**config.mk**
```make
export PLATFORM = ihp-sg13g2
export DESIGN_NAME = lcd_frame_tx_flat
export DESIGN_NICKNAME = d
export VERILOG_FILES = /design/src/rtl/lcd_frame_tx_if.sv /design/src/rtl/lcd_frame_tx.sv /design/src/flat_wrapper.sv
export SDC_FILE = /design/constraint.sdc
export NUM_CORES = 1
export LEC_CHECK = 0
export BUFFER_PORTS_ARGS = -buffer_cell sg13g2_buf_2
export CAP_MARGIN = 20
export CELL_PAD_IN_SITES_DETAIL_PLACEMENT = 1
export CELL_PAD_IN_SITES_GLOBAL_PLACEMENT = 1
export CORE_UTILIZATION = 45
export CTS_CLUSTER_SIZE = 4
export DETAILED_ROUTE_END_ITERATION = 16
export GPL_ROUTABILITY_DRIVEN = 0
export PLACE_DENSITY = 0.84
export SLEW_MARGIN = 40
export SYNTH_ARGS = -nofsm -noshare
export SYNTH_HDL_FRONTEND = slang
export SYNTH_SLANG_ARGS = --single-unit
```
**constraint.sdc**
```tcl
create_clock -name clk -period 1.6 [get_ports clk]
set_input_delay 0.24 -clock clk [delete_from_list [all_inputs] [get_ports clk]]
set_output_delay 0.24 -clock clk [all_outputs]
set_load 0.005 [all_outputs]
```
**src/rtl/lcd_frame_tx_if.sv**
```systemverilog
// Request handshake between the generator/detector and the LCD serial transmitter.
// The master offers a 4-bit code plus match flag; the slave accepts it on tx_valid && tx_ready.
interface lcd_frame_tx_if;
  logic       tx_valid;
  logic       tx_ready;
  logic [3:0] code;
  logic       match;

  modport master (
    output tx_valid,
    output code,
    output match,
    input  tx_ready
  );

  modport slave (
    input  tx_valid,
    input  code,
    input  match,
    output tx_ready
  );
endinterface

```
**src/rtl/lcd_frame_tx.sv**
```systemverilog
// UART-style frame sender for the FPGA-to-Arduino LCD link.
// Frame: start, code[0..3], match, even parity, stop; each bit CLKS_PER_BIT cycles.
//
//   state    | meaning
//   S_IDLE   | line at IDLE_LEVEL, tx_ready high, waiting for a request
//   S_START  | driving the start bit (~IDLE_LEVEL)
//   S_DATA   | shifting out code[0..3] then match, bit_q = 0..4
//   S_PARITY | driving even parity over {match, code}
//   S_STOP   | driving the stop bit; done pulses on its last cycle
module lcd_frame_tx #(
  parameter int CLKS_PER_BIT = 5208,
  parameter bit IDLE_LEVEL   = 1'b1
) (
  input  logic             clk,
  input  logic             rst,
  lcd_frame_tx_if.slave    tx_if,
  output logic             txd_o,
  output logic             busy_o,
  output logic             done_o
);

  localparam int BW = (CLKS_PER_BIT > 1) ? $clog2(CLKS_PER_BIT) : 1;
  localparam logic [BW-1:0] BAUD_LAST = BW'(CLKS_PER_BIT - 1);
  localparam logic [BW-1:0] BAUD_PRE  = BW'(CLKS_PER_BIT - 2);

  typedef enum logic [2:0] {
    S_IDLE,
    S_START,
    S_DATA,
    S_PARITY,
    S_STOP
  } state_t;

  state_t        state_q;
  logic [BW-1:0] baud_q;
  logic [2:0]    bit_q;
  logic [5:0]    shift_q;
  logic          txd_q;
  logic          busy_q;
  logic          done_q;

  logic accept;
  logic baud_wrap;

  assign tx_if.tx_ready = (state_q == S_IDLE) && !rst;
  assign accept         = tx_if.tx_valid && tx_if.tx_ready;
  assign baud_wrap      = (baud_q == BAUD_LAST);

  assign txd_o  = txd_q;
  assign busy_o = busy_q;
  assign done_o = done_q;

  always_ff @(posedge clk) begin
    if (rst) begin
      state_q <= S_IDLE;
      baud_q  <= '0;
      bit_q   <= '0;
      shift_q <= '0;
      txd_q   <= IDLE_LEVEL;
      busy_q  <= 1'b0;
      done_q  <= 1'b0;
    end else begin
      done_q <= 1'b0;
      case (state_q)
        S_IDLE: begin
          baud_q <= '0;
          bit_q  <= '0;
          if (accept) begin
            // Payload is latched with parity in the top bit so the shifter
            // presents parity right after match without extra muxing.
            shift_q <= {^{tx_if.match, tx_if.code}, tx_if.match, tx_if.code};
            txd_q   <= ~IDLE_LEVEL;
            busy_q  <= 1'b1;
            state_q <= S_START;
          end
        end
        default: begin
          baud_q <= baud_wrap ? '0 : baud_q + 1'b1;
          if ((state_q == S_STOP) && (baud_q == BAUD_PRE)) begin
            done_q <= 1'b1;
          end
          if (baud_wrap) begin
            case (state_q)
              S_START: begin
                txd_q   <= shift_q[0];
                shift_q <= {1'b0, shift_q[5:1]};
                bit_q   <= '0;
                state_q <= S_DATA;
              end
              S_DATA: begin
                txd_q   <= shift_q[0];
                shift_q <= {1'b0, shift_q[5:1]};
                if (bit_q == 3'd4) begin
                  state_q <= S_PARITY;
                end else begin
                  bit_q <= bit_q + 3'd1;
                end
              end
              S_PARITY: begin
                txd_q   <= IDLE_LEVEL;
                state_q <= S_STOP;
              end
              S_STOP: begin
                busy_q  <= 1'b0;
                state_q <= S_IDLE;
              end
              default: begin
                txd_q   <= IDLE_LEVEL;
                busy_q  <= 1'b0;
                state_q <= S_IDLE;
              end
            endcase
          end
        end
      endcase
    end
  end

endmodule

```
**src/flat_wrapper.sv**
```systemverilog
// flat-port wrapper written by rule: the top's interface ports become plain ports
module lcd_frame_tx_flat 
#(
  parameter int CLKS_PER_BIT = 5208,
  parameter bit IDLE_LEVEL   = 1'b1
)
  (clk, rst, txd_o, busy_o, done_o, tx_if_tx_valid, tx_if_code, tx_if_match, tx_if_tx_ready);
  lcd_frame_tx_if tx_if_i ();
  input  logic clk;
  input  logic rst;
  output logic txd_o;
  output logic busy_o;
  output logic done_o;
  input wire logic [$bits(tx_if_i.tx_valid)-1:0] tx_if_tx_valid;
  input wire logic [$bits(tx_if_i.code)-1:0] tx_if_code;
  input wire logic [$bits(tx_if_i.match)-1:0] tx_if_match;
  output wire logic [$bits(tx_if_i.tx_ready)-1:0] tx_if_tx_ready;
  assign tx_if_i.tx_valid = tx_if_tx_valid;
  assign tx_if_i.code = tx_if_code;
  assign tx_if_i.match = tx_if_match;
  assign tx_if_tx_ready = tx_if_i.tx_ready;
  lcd_frame_tx #(.CLKS_PER_BIT(CLKS_PER_BIT), .IDLE_LEVEL(IDLE_LEVEL)) u_core (.clk(clk), .rst(rst), .tx_if(tx_if_i), .txd_o(txd_o), .busy_o(busy_o), .done_o(done_o));
endmodule
```
==> run summary, run 1 <==
status: finished clean
Synth Instances: 169
post-synth top area share: 47.7%
nets: 223
non-filler instance count after layout: 213
top-count cell post-synth: dfrbpq_1
vias: 1248
leakage: 0.167 µW
row count: 20
dominant cell type by area after synthesis: dfrbpq_1
Fmax: 709 MHz
startpoint types: flop
CTS tree: built
max_cap viols: 0
Post-CTS Setup Repair Bufs: 0
post_cts resized: 0
grt total ovfl: 0
Final min period: 1410 ps
Metal3 WL: 1870 µm
vias in the first global route: 1336
post-synthesis compound-gate area fraction: 5.04%
clk slew on worst S/H paths: 50 ps
die area: 13200 µm²
initial antenna violation count: 0
Final setup viols: 0
io pins: 12
Num CTS Buffers: 5
area grow syn2layout: 11.4%
core outline area: 6020 µm²
initial core utilization: 47.8%
DRT Pass-1 Iters: 4
Max IR drop VDD: 3630 µV
clock buffer depth: 2
Crit. Startpoint: u_core.baud_q[6]
CP Capture Type: flop
Mapped Avg Cell Area: 17.0 µm²
relative slew slack: 90.1%
gr usage total: 5.71%
WL Metal2: 2920 µm
Slew Limit Fails: 0
Fin Setup TNS: 0 ps
Worst setup endpoint: u_core.shift_q[3]
mux cell area share after synthesis: 3.40%
routed length on Metal4: 103 µm
Iteration-0 DRC Markers: 76
top post-synthesis cells by area: dfrbpq_1 (48%), nor2_1 (6.8%), xnor2_1 (5.5%)
Worst Setup Path Type: reg2reg
clock sinks: 28
die span in x: 115 µm
DRT Wirelength: 4890 µm
Primary FF master, synth: dfrbpq_1
# port buffers: 11
CTS hold repair buffers: 0
Die Ht: 115 µm
post-DP HPWL: 3800 µm
pin count of the biggest net entering global routing: 9
crit path max fanout: 8
# DRC: 0
clock latency on the worst-skew pair: 200 ps
share of cells above drive strength 1: 17.4%
synthesized flop and latch total: 28
Hold Crit Start: tx_if_tx_valid
dpl cells: 208
worst reg2reg path depth: 6
Via density: 5.86
RR Startpoint: u_core.baud_q[6]
pins over their fanout limit: 0
YS warnings: 1
post-synthesis xor/xnor area fraction: 8.58%
worst min path class: in2reg
Reg2Reg Setup Slack: 190 ps
ANT cells: 0
list of most frequent post-synthesis cells: dfrbpq_1 (28), nor2_1 (27), nand2_1 (15)
Worst EP required: 1670 ps
post-synthesis simple-gate area fraction: 30.5%
Final Skew: 7.77 ps
H-tree depth: 2
Worst Path Arrival: 1480 ps
first-pass GRT wire length: 8290 µm
Tap Cells: 0
Worst-Margin Slew: 249 ps
Final ANT Viol Nets: 0
RSZ-0062 raised after global routing: false
final hold vios: 0
Synth cell types: 32
period utilization: 88.1%
root buf cell: buf_4
WL per Instance: 22.9 µm
pwr/cell area: 422 nW/µm²
largest family of logic cells by synthesized area: simple AND/OR/NAND/NOR gates
Final Core Density: 53.2%
Seq/Total Area, Yosys: 47.7%
worst r2r dst: u_core.shift_q[3]
post-synthesis cell area: 2880 µm²
power by group:
group | internal (µW) | switching [µW]
Combinational | 51.5 | 65.2
Sequential | 967 | 8.72
Clock | 116 | 145
Total | 1130 | 219
layout by cell type, fill, tap and decap left out, types with 4 or more instances in the layout:
cell / netlist / routed
inv_1: 6 / 6
nor2b_2: 4 / 4
dfrbpq_1: 28 / 28
nor3_2: 7 / 7
o21ai_1: 7 / 7
nor3_1: 7 / 7
xor2_1: 6 / 6
tiehi: 1 / 28
nor4_1: 4 / 4
buf_4: 4 / 5
buf_2: 1 / 11
buf_1: 1 / 8
xnor2_1: 11 / 11
nor2_1: 27 / 27
nand2_1: 15 / 15
nand4_1: 9 / 9
mux2_2: 4 / 4
state kept, by name (all words and copies together) (netlist names):
signal          flops
u_core.baud_q      13
u_core.bit_q        3
u_core.busy_o       1
u_core.done_o       1
u_core.shift_q      6
u_core.state_q      3
u_core.txd_o        1
per-layer routing:
metal	GRT usage [%]	vias to the layer above	share of wire, %
Metal4	0	0	2.1
Metal5	0	-	0
Metal1	-	660	-
Metal2	15.7	571	60
Metal3	8.07	17	38
cell type report:
cell class / count / area, µm²
Sequential cell: 28 / 1370
Timing Repair Buffer: 19 / 158
Clock buffer: 5 / 72.6
Tie cell: 28 / 203
Inverter: 6 / 32.7
Fill cell: 410 / 2820
Multi-Input combinational cell: 127 / 1370
metrics by stage:
step                      hold WS (ps)  total power [µW]  area, µm²  setup slack [ps]
final                              265              1350       3210               190
after global placement             293              1100       3130               254
after detailed placement           304              1110       3130               185
after global routing               255              1400       3210              59.2
after CTS                          251              1370       3210               170
after floorplan                    272              1080       3070               507
worst max-delay path, cell delays in order, from the launching register on:
cell and delay [ps]:
dfrbpq_1 230, nand4_1 120, or4_1 310, o21ai_1 250, buf_1 190, nor2b_1 150
nor3_2 40
worst min-delay path by stage:
stage | to | cells after the start
after detailed placement | u_core.shift_q[5] | 2
after CTS | u_core.busy_o | 3
after global placement | u_core.shift_q[5] | 2
after global routing | u_core.busy_o | 3
after floorplan | u_core.shift_q[5] | 2
final | u_core.busy_o | 3
logic make-up after synthesis:
| kind of cell | Yosys count |
|---|---|
| xor gates and xnor gates | 17 |
| muxes | 5 |
| AOI/OAI and AO/OA | 14 |
| buffers and inverters | 13 |
| and+or+nand+nor | 91 |
| DFF | 28 |
| other | 1 |
Power figures use the tool's default switching activity.
==> run 2, diff against run 1 <==
Settings changed: CORE_UTILIZATION 45 to 36, PLACE_DENSITY 0.84 to 0.71.
==> run 2 against run 1 <==
  * Clock skew down 6.1 ps
  * Global-route usage down 1.3 points
  * Clock power about the same
==> run summary, run 2 (synthesized netlist as in run 1, its figures left out) <==
vias in the first global route: 1290 (-3.4%)
worst slack, placed: 189 ps (+4.07 ps)
Final ANT Viol Nets: 0 (unchanged)
pins over their fanout limit: 0 (unchanged)
die area: 15500 µm² (+17%)
Post-CTS Setup Repair Bufs: 0 (unchanged)
Worst Setup Path Type: reg2reg
RR Startpoint: u_core.baud_q[6]
pin count of the biggest net entering global routing: 9 (unchanged)
area grow syn2layout: 11.4% (unchanged)
leakage: 0.273 µW (+64%)
nets: 223 (unchanged)
pwr/cell area: 422 nW/µm² (-0.15%)
Metal3 WL: 1850 µm (-1.1%)
max reg flops: 13 (unchanged)
worst reg2reg path depth: 6 (unchanged)
clock sinks: 28 (unchanged)
relative slew slack: 90.4% (+0.35 points)
clock latency on the worst-skew pair: 200 ps (about the same)
ANT cells: 0 (unchanged)
routed length on Metal4: 34 µm (-67%)
Final Skew: 1.66 ps (-6.11 ps)
Reg2Reg Setup Slack: 180 ps (about the same)
Tap Cells: 0 (unchanged)
Max IR drop VDD: 3270 µV (-9.9%)
fill count: 556 (+36%)
Worst EP required: 1680 ps (about the same)
Iteration-0 DRC Markers: 52 (-32%)
die span in x: 124 µm (+8.2%)
root buf cell: buf_4
final worst slack: 182 ps (-7.75 ps)
H-tree depth: 2 (unchanged)
Largest Register: u_core.baud_q
Worst-Margin Slew: 240 ps (-8.73 ps)
Worst Path Arrival: 1490 ps (about the same)
final hold vios: 0 (unchanged)
initial antenna violation count: 0 (unchanged)
Num CTS Buffers: 5 (unchanged)
worst r2r dst: u_core.shift_q[3]
share of cells above drive strength 1: 17.4% (unchanged)
uppermost layer routed: Metal4
row count: 23 (+15%)
CTS tree: built
crit path max fanout: 8 (unchanged)
Die Ht: 124 µm (+8.2%)
max_cap viols: 0 (unchanged)
status: finished clean
CP Capture Type: flop
Crit. Startpoint: u_core.baud_q[6]
CTS hold repair buffers: 0 (unchanged)
# port buffers: 11 (unchanged)
DRT Wirelength: 4580 µm (-6.3%)
worst min path class: in2reg
io pins: 12 (unchanged)
Via density: 5.54 (-5.5%)
first-pass GRT wire length: 7590 µm (-8.4%)
Fmax: 705 MHz (-0.55%)
initial core utilization: 37.3% (-10 points)
post_cts resized: 0 (unchanged)
grt total ovfl: 0 (unchanged)
WL per Instance: 21.5 µm (-6.3%)
gr usage total: 4.41% (-1.3 points)
WL Metal2: 2700 µm (-7.5%)
Final min period: 1420 ps (+7.75 ps)
Top Registers: u_core.baud_q x13, u_core.shift_q x6
vias: 1179 (-5.5%)
Slew Limit Fails: 0 (unchanged)
clock buffer depth: 2 (unchanged)
Fin Setup TNS: 0 ps (unchanged)
# DRC: 0 (unchanged)
RSZ-0062 raised after global routing: false
period utilization: 88.6% (+0.48 points)
Worst setup endpoint: u_core.shift_q[3]
core outline area: 7720 µm² (+28%)
most frequent cells in the layout: dfrbpq_1 (28), tiehi (28), nor2_1 (27)
clk slew on worst S/H paths: 50 ps (about the same)
DRT Pass-1 Iters: 4 (unchanged)
startpoint types: flop
Final setup viols: 0 (unchanged)
post-DP HPWL: 3580 µm (-5.9%)
-- run 2: worst min-delay path by stage --
stage,slack [ps],startpoint,to,cells after the start
finish,190,rst,u_core.state_q[0],2
global placement,300,u_core.shift_q[5],u_core.shift_q[5],2
global route,180,rst,u_core.state_q[0],2
floorplan,270,u_core.shift_q[5],u_core.shift_q[5],2
CTS,190,rst,u_core.state_q[0],2
detailed placement,300,u_core.busy_o,u_core.busy_o,2
-- run 2: area by class of cell --
cell class	count	area [µm²]	share of cell area (%)
Multi-Input combinational cell	127	1370	42.7
Sequential cell	28	1370	42.8
Clock buffer	5	72.6	2.26
Inverter	6	32.7	1.02
Tie cell	28	203	6.34
Timing Repair Buffer	19	158	4.92
-- run 2: where the power goes --
group | switching (µW) | total, µW | internal (µW)
clock | 147 | 263 | 116
combinational | 61.3 | 113 | 51.4
sequential | 8.37 | 976 | 968
total | 217 | 1350 | 1130
-- run 2: critical path, cell delays in order (launching register included) --
cell and delay [ps]:
dfrbpq_1 220, nand4_1 130, or4_1 310, o21ai_1 210
buf_1 200, nor2b_1 170, nor3_2 50
-- run 2: routing by layer --
layer   global-route usage, %  vias to the layer above
Metal5                      0                        -
Metal4                      0                        0
Metal2                   11.9                      511
Metal3                   6.43                        6
Metal1                      -                      662
-- run 2: per-stage QoR --
| step | total power, µW | hold slack, ps | area [µm²] | util [%] | std cells |
|---|---|---|---|---|---|
| after floorplan | 1080 | 272 | 3070 | - | 196 |
| after global placement | 1100 | 297 | 3130 | 40.6 | 208 |
| after detailed placement | 1100 | 299 | 3130 | 40.6 | 208 |
| after CTS | 1360 | 185 | 3210 | 41.5 | 213 |
| after global routing | 1400 | 181 | 3210 | 41.5 | 213 |
| final | 1350 | 191 | 3210 | 41.5 | 213 |
==> run 3, diff against run 2 <==
Settings changed: ABC_AREA set to 1, PLACE_DENSITY 0.71 to 0.72.
==> run 3 against run 2 <==
  * Area after synthesis fell by 5.2%
  * Setup slack improved by 18 ps
  * Core utilization rose by 1.9 points
  * Die area fell by 3.7%
  * Power rose by 5.1%
  * Via count rose by 2.5%
  * Highest routed layer unchanged
  * Critical path depth rose by 6
  * First-iteration DRC count rose by 3.8%
  * Clock skew rose by 1.8 ps
  * Critical path type unchanged
  * Count of clock-buffer cells in the layout did not move
  * Register-to-register slack improved by 20 ps
  * Final area fell by 2.7%
==> run summary, run 3 <==
status: finished clean
ANT cells: 0 (unchanged)
largest family of logic cells by synthesized area: simple AND/OR/NAND/NOR gates
Slew Limit Fails: 0 (unchanged)
Num CTS Buffers: 5 (unchanged)
post-synthesis compound-gate area fraction: 8.18% (+3.1 points)
initial core utilization: 38.0% (+0.71 points)
WL per Instance: 18.7 µm (-13%)
Worst-Margin Slew: 252 ps (+12.4 ps)
clk slew on worst S/H paths: 50 ps (about the same)
Fin Setup TNS: 0 ps (unchanged)
root buf cell: buf_4
clock sinks: 28 (unchanged)
Mapped Avg Cell Area: 14.9 µm² (-12%)
post-synth top area share: 50.3% (+2.6 points)
leakage: 0.238 µW (-13%)
Die Ht: 122 µm (-1.9%)
post-synthesis simple-gate area fraction: 32.7% (+2.2 points)
Seq/Total Area, Yosys: 50.3% (+2.6 points)
Fmax: 715 MHz (+1.3%)
# port buffers: 11 (unchanged)
die area: 14900 µm² (-3.7%)
Synth Instances: 183 (+8.3%)
first-pass GRT wire length: 7210 µm (-5.0%)
crit path max fanout: 8 (unchanged)
Sequential Area: 1370 µm² (unchanged)
synthesized flop and latch total: 28 (unchanged)
pins over their fanout limit: 0 (unchanged)
Worst Path Arrival: 1490 ps (about the same)
Worst Setup Path Type: reg2reg
Iteration-0 DRC Markers: 54 (+3.8%)
Final ANT Viol Nets: 0 (unchanged)
pin count of the biggest net entering global routing: 9 (unchanged)
period utilization: 87.5% (-1.1 points)
Primary FF master, synth: dfrbpq_1
share of cells above drive strength 1: 12.6% (-4.8 points)
relative slew slack: 89.9% (-0.49 points)
area grow syn2layout: 14.3%
core outline area: 7190 µm² (-6.9%)
# DRC: 0 (unchanged)
list of most frequent post-synthesis cells: dfrbpq_1 (28), nand2_1 (23), nor2_1 (23)
row count: 22 (-4.3%)
max reg flops: 13 (unchanged)
worst min path class: in2reg
RSZ-0062 raised after global routing: false
Largest Register: u_core.baud_q
top post-synthesis cells by area: dfrbpq_1 (50%), nand2_1 (6.1%), nor2_1 (6.1%)
nets: 241 (+8.1%)
CTS tree: built
post-DP HPWL: 3320 µm (-7.2%)
Max IR drop VDD: 2630 µV (-20%)
gr usage total: 4.38% (-0.025 points)
Worst EP required: 1690 ps (about the same)
vias in the first global route: 1280 (-0.78%)
DRT Pass-1 Iters: 3 (-1)
die span in x: 122 µm (-1.9%)
YS warnings: 1 (unchanged)
clock latency on the worst-skew pair: 200 ps (about the same)
Final min period: 1400 ps (-18.0 ps)
Via density: 5.23 (-5.4%)
pwr/cell area: 456 nW/µm² (+8.1%)
area of the multi-input gates: 1190 µm² (-13%)
Final setup viols: 0 (unchanged)
startpoint types: flop
mux cell area share after synthesis: 0% (-3.4 points)
dominant cell type by area after synthesis: dfrbpq_1
post-synthesis cell area: 2730 µm² (-5.2%)
Top Registers: u_core.baud_q x13, u_core.shift_q x6
CP Capture Type: flop
clock buffer depth: 2 (unchanged)
io pins: 12 (unchanged)
Synth cell types: 26 (-19%)
H-tree depth: 2 (unchanged)
DRT Wirelength: 4320 µm (-5.7%)
hold slack: 204 ps (+12.0 ps)
Final Skew: 3.42 ps (+1.76 ps)
Pwr Total: 1420 µW (+5.1%)
fill count: 542 (-2.5%)
top-count cell post-synth: dfrbpq_1
post-synthesis xor/xnor area fraction: 2.66% (-5.9 points)
Reg2Reg Setup Slack: 200 ps (+20 ps)
initial antenna violation count: 0 (unchanged)
grt total ovfl: 0 (unchanged)
max_cap viols: 0 (unchanged)
vias: 1209 (+2.5%)
most frequent cells in the layout: dfrbpq_1 (28), tiehi (28), nor2_1 (23), nand2_1 (23), inv_1 (22)
final hold vios: 0 (unchanged)
Tap Cells: 0 (unchanged)
run 3: path summary, 6_finish.rpt:
| kind | depth (start not counted) | to | from |
|---|---|---|---|
| setup / recovery | 12 | u_core.shift_q[4] | u_core.state_q[1] |
| hold / removal | 2 | u_core.state_q[0] | rst |
| hold reg to reg | 2 | u_core.busy_o | u_core.busy_o |
| setup reg to reg | 12 | u_core.shift_q[4] | u_core.state_q[1] |
run 3: through the flow:
step | worst slack, ps | area [µm²] | std cells | util (%)
6_report | 200 | 3120 | 231 | 43.4
5_1_grt | 27.1 | 3120 | 231 | 43.4
4_1_cts | 92.1 | 3100 | 228 | 43.1
3_5_place_dp | 125 | 3020 | 223 | 42.1
3_3_place_gp | 145 | 3020 | 223 | 42.1
2_1_floorplan | 434 | 2920 | 210 | -
run 3: routing by layer:
| layer | up-vias | global-route usage (%) | part of all wire [%] | routed length (µm) |
|---|---|---|---|---|
| Metal1 | 693 | - | - | - |
| Metal2 | 514 | 10.5 | 57 | 2470 |
| Metal3 | 2 | 7.38 | 43 | 1840 |
| Metal4 | 0 | 0 | 0.093 | 4 |
| Metal5 | - | 0 | 0 | 0 |
run 3: cell families after synthesis:
| family | count (synthesis) |
|---|---|
| AOI/OAI and AO/OA | 24 |
| other | 1 |
| DFF | 28 |
| xor gates and xnor gates | 5 |
| buffers and inverters | 25 |
| and+or+nand+nor | 100 |
run 3: timing repair:
action | in CTS | in global routing
resized for setup | 0 | 0
setup buffers | 0 | 3
endpoints found under the setup margin | 0 | 3
hold buffers | 0 | 0
run 3: final cells by class:
class	instances	area share, %
flip-flops and latches	28	44.0
multi-input cells	129	38.1
repair buffers	17	4.65
inverters	24	4.42
tie cells	28	6.52
clock buffers	5	2.33
run 3: worst max-delay path, cell delays in order, from the launching register on:
cell and delay (ps):
dfrbpq_1 230, nor2_2 110, inv_2 60, nor2_2 120, inv_4 80, nor2_2 60, nand2_1 50, inv_1 50
a21oi_2 60, nor2b_2 160, buf_2 150, nand3_1 70, nor2b_1 80
run 3: power breakdown:
group          internal [µW]  total [µW]  switching (µW)
Combinational           59.5         155            95.2
Clock                    116         267             150
Sequential               983        1000            16.7
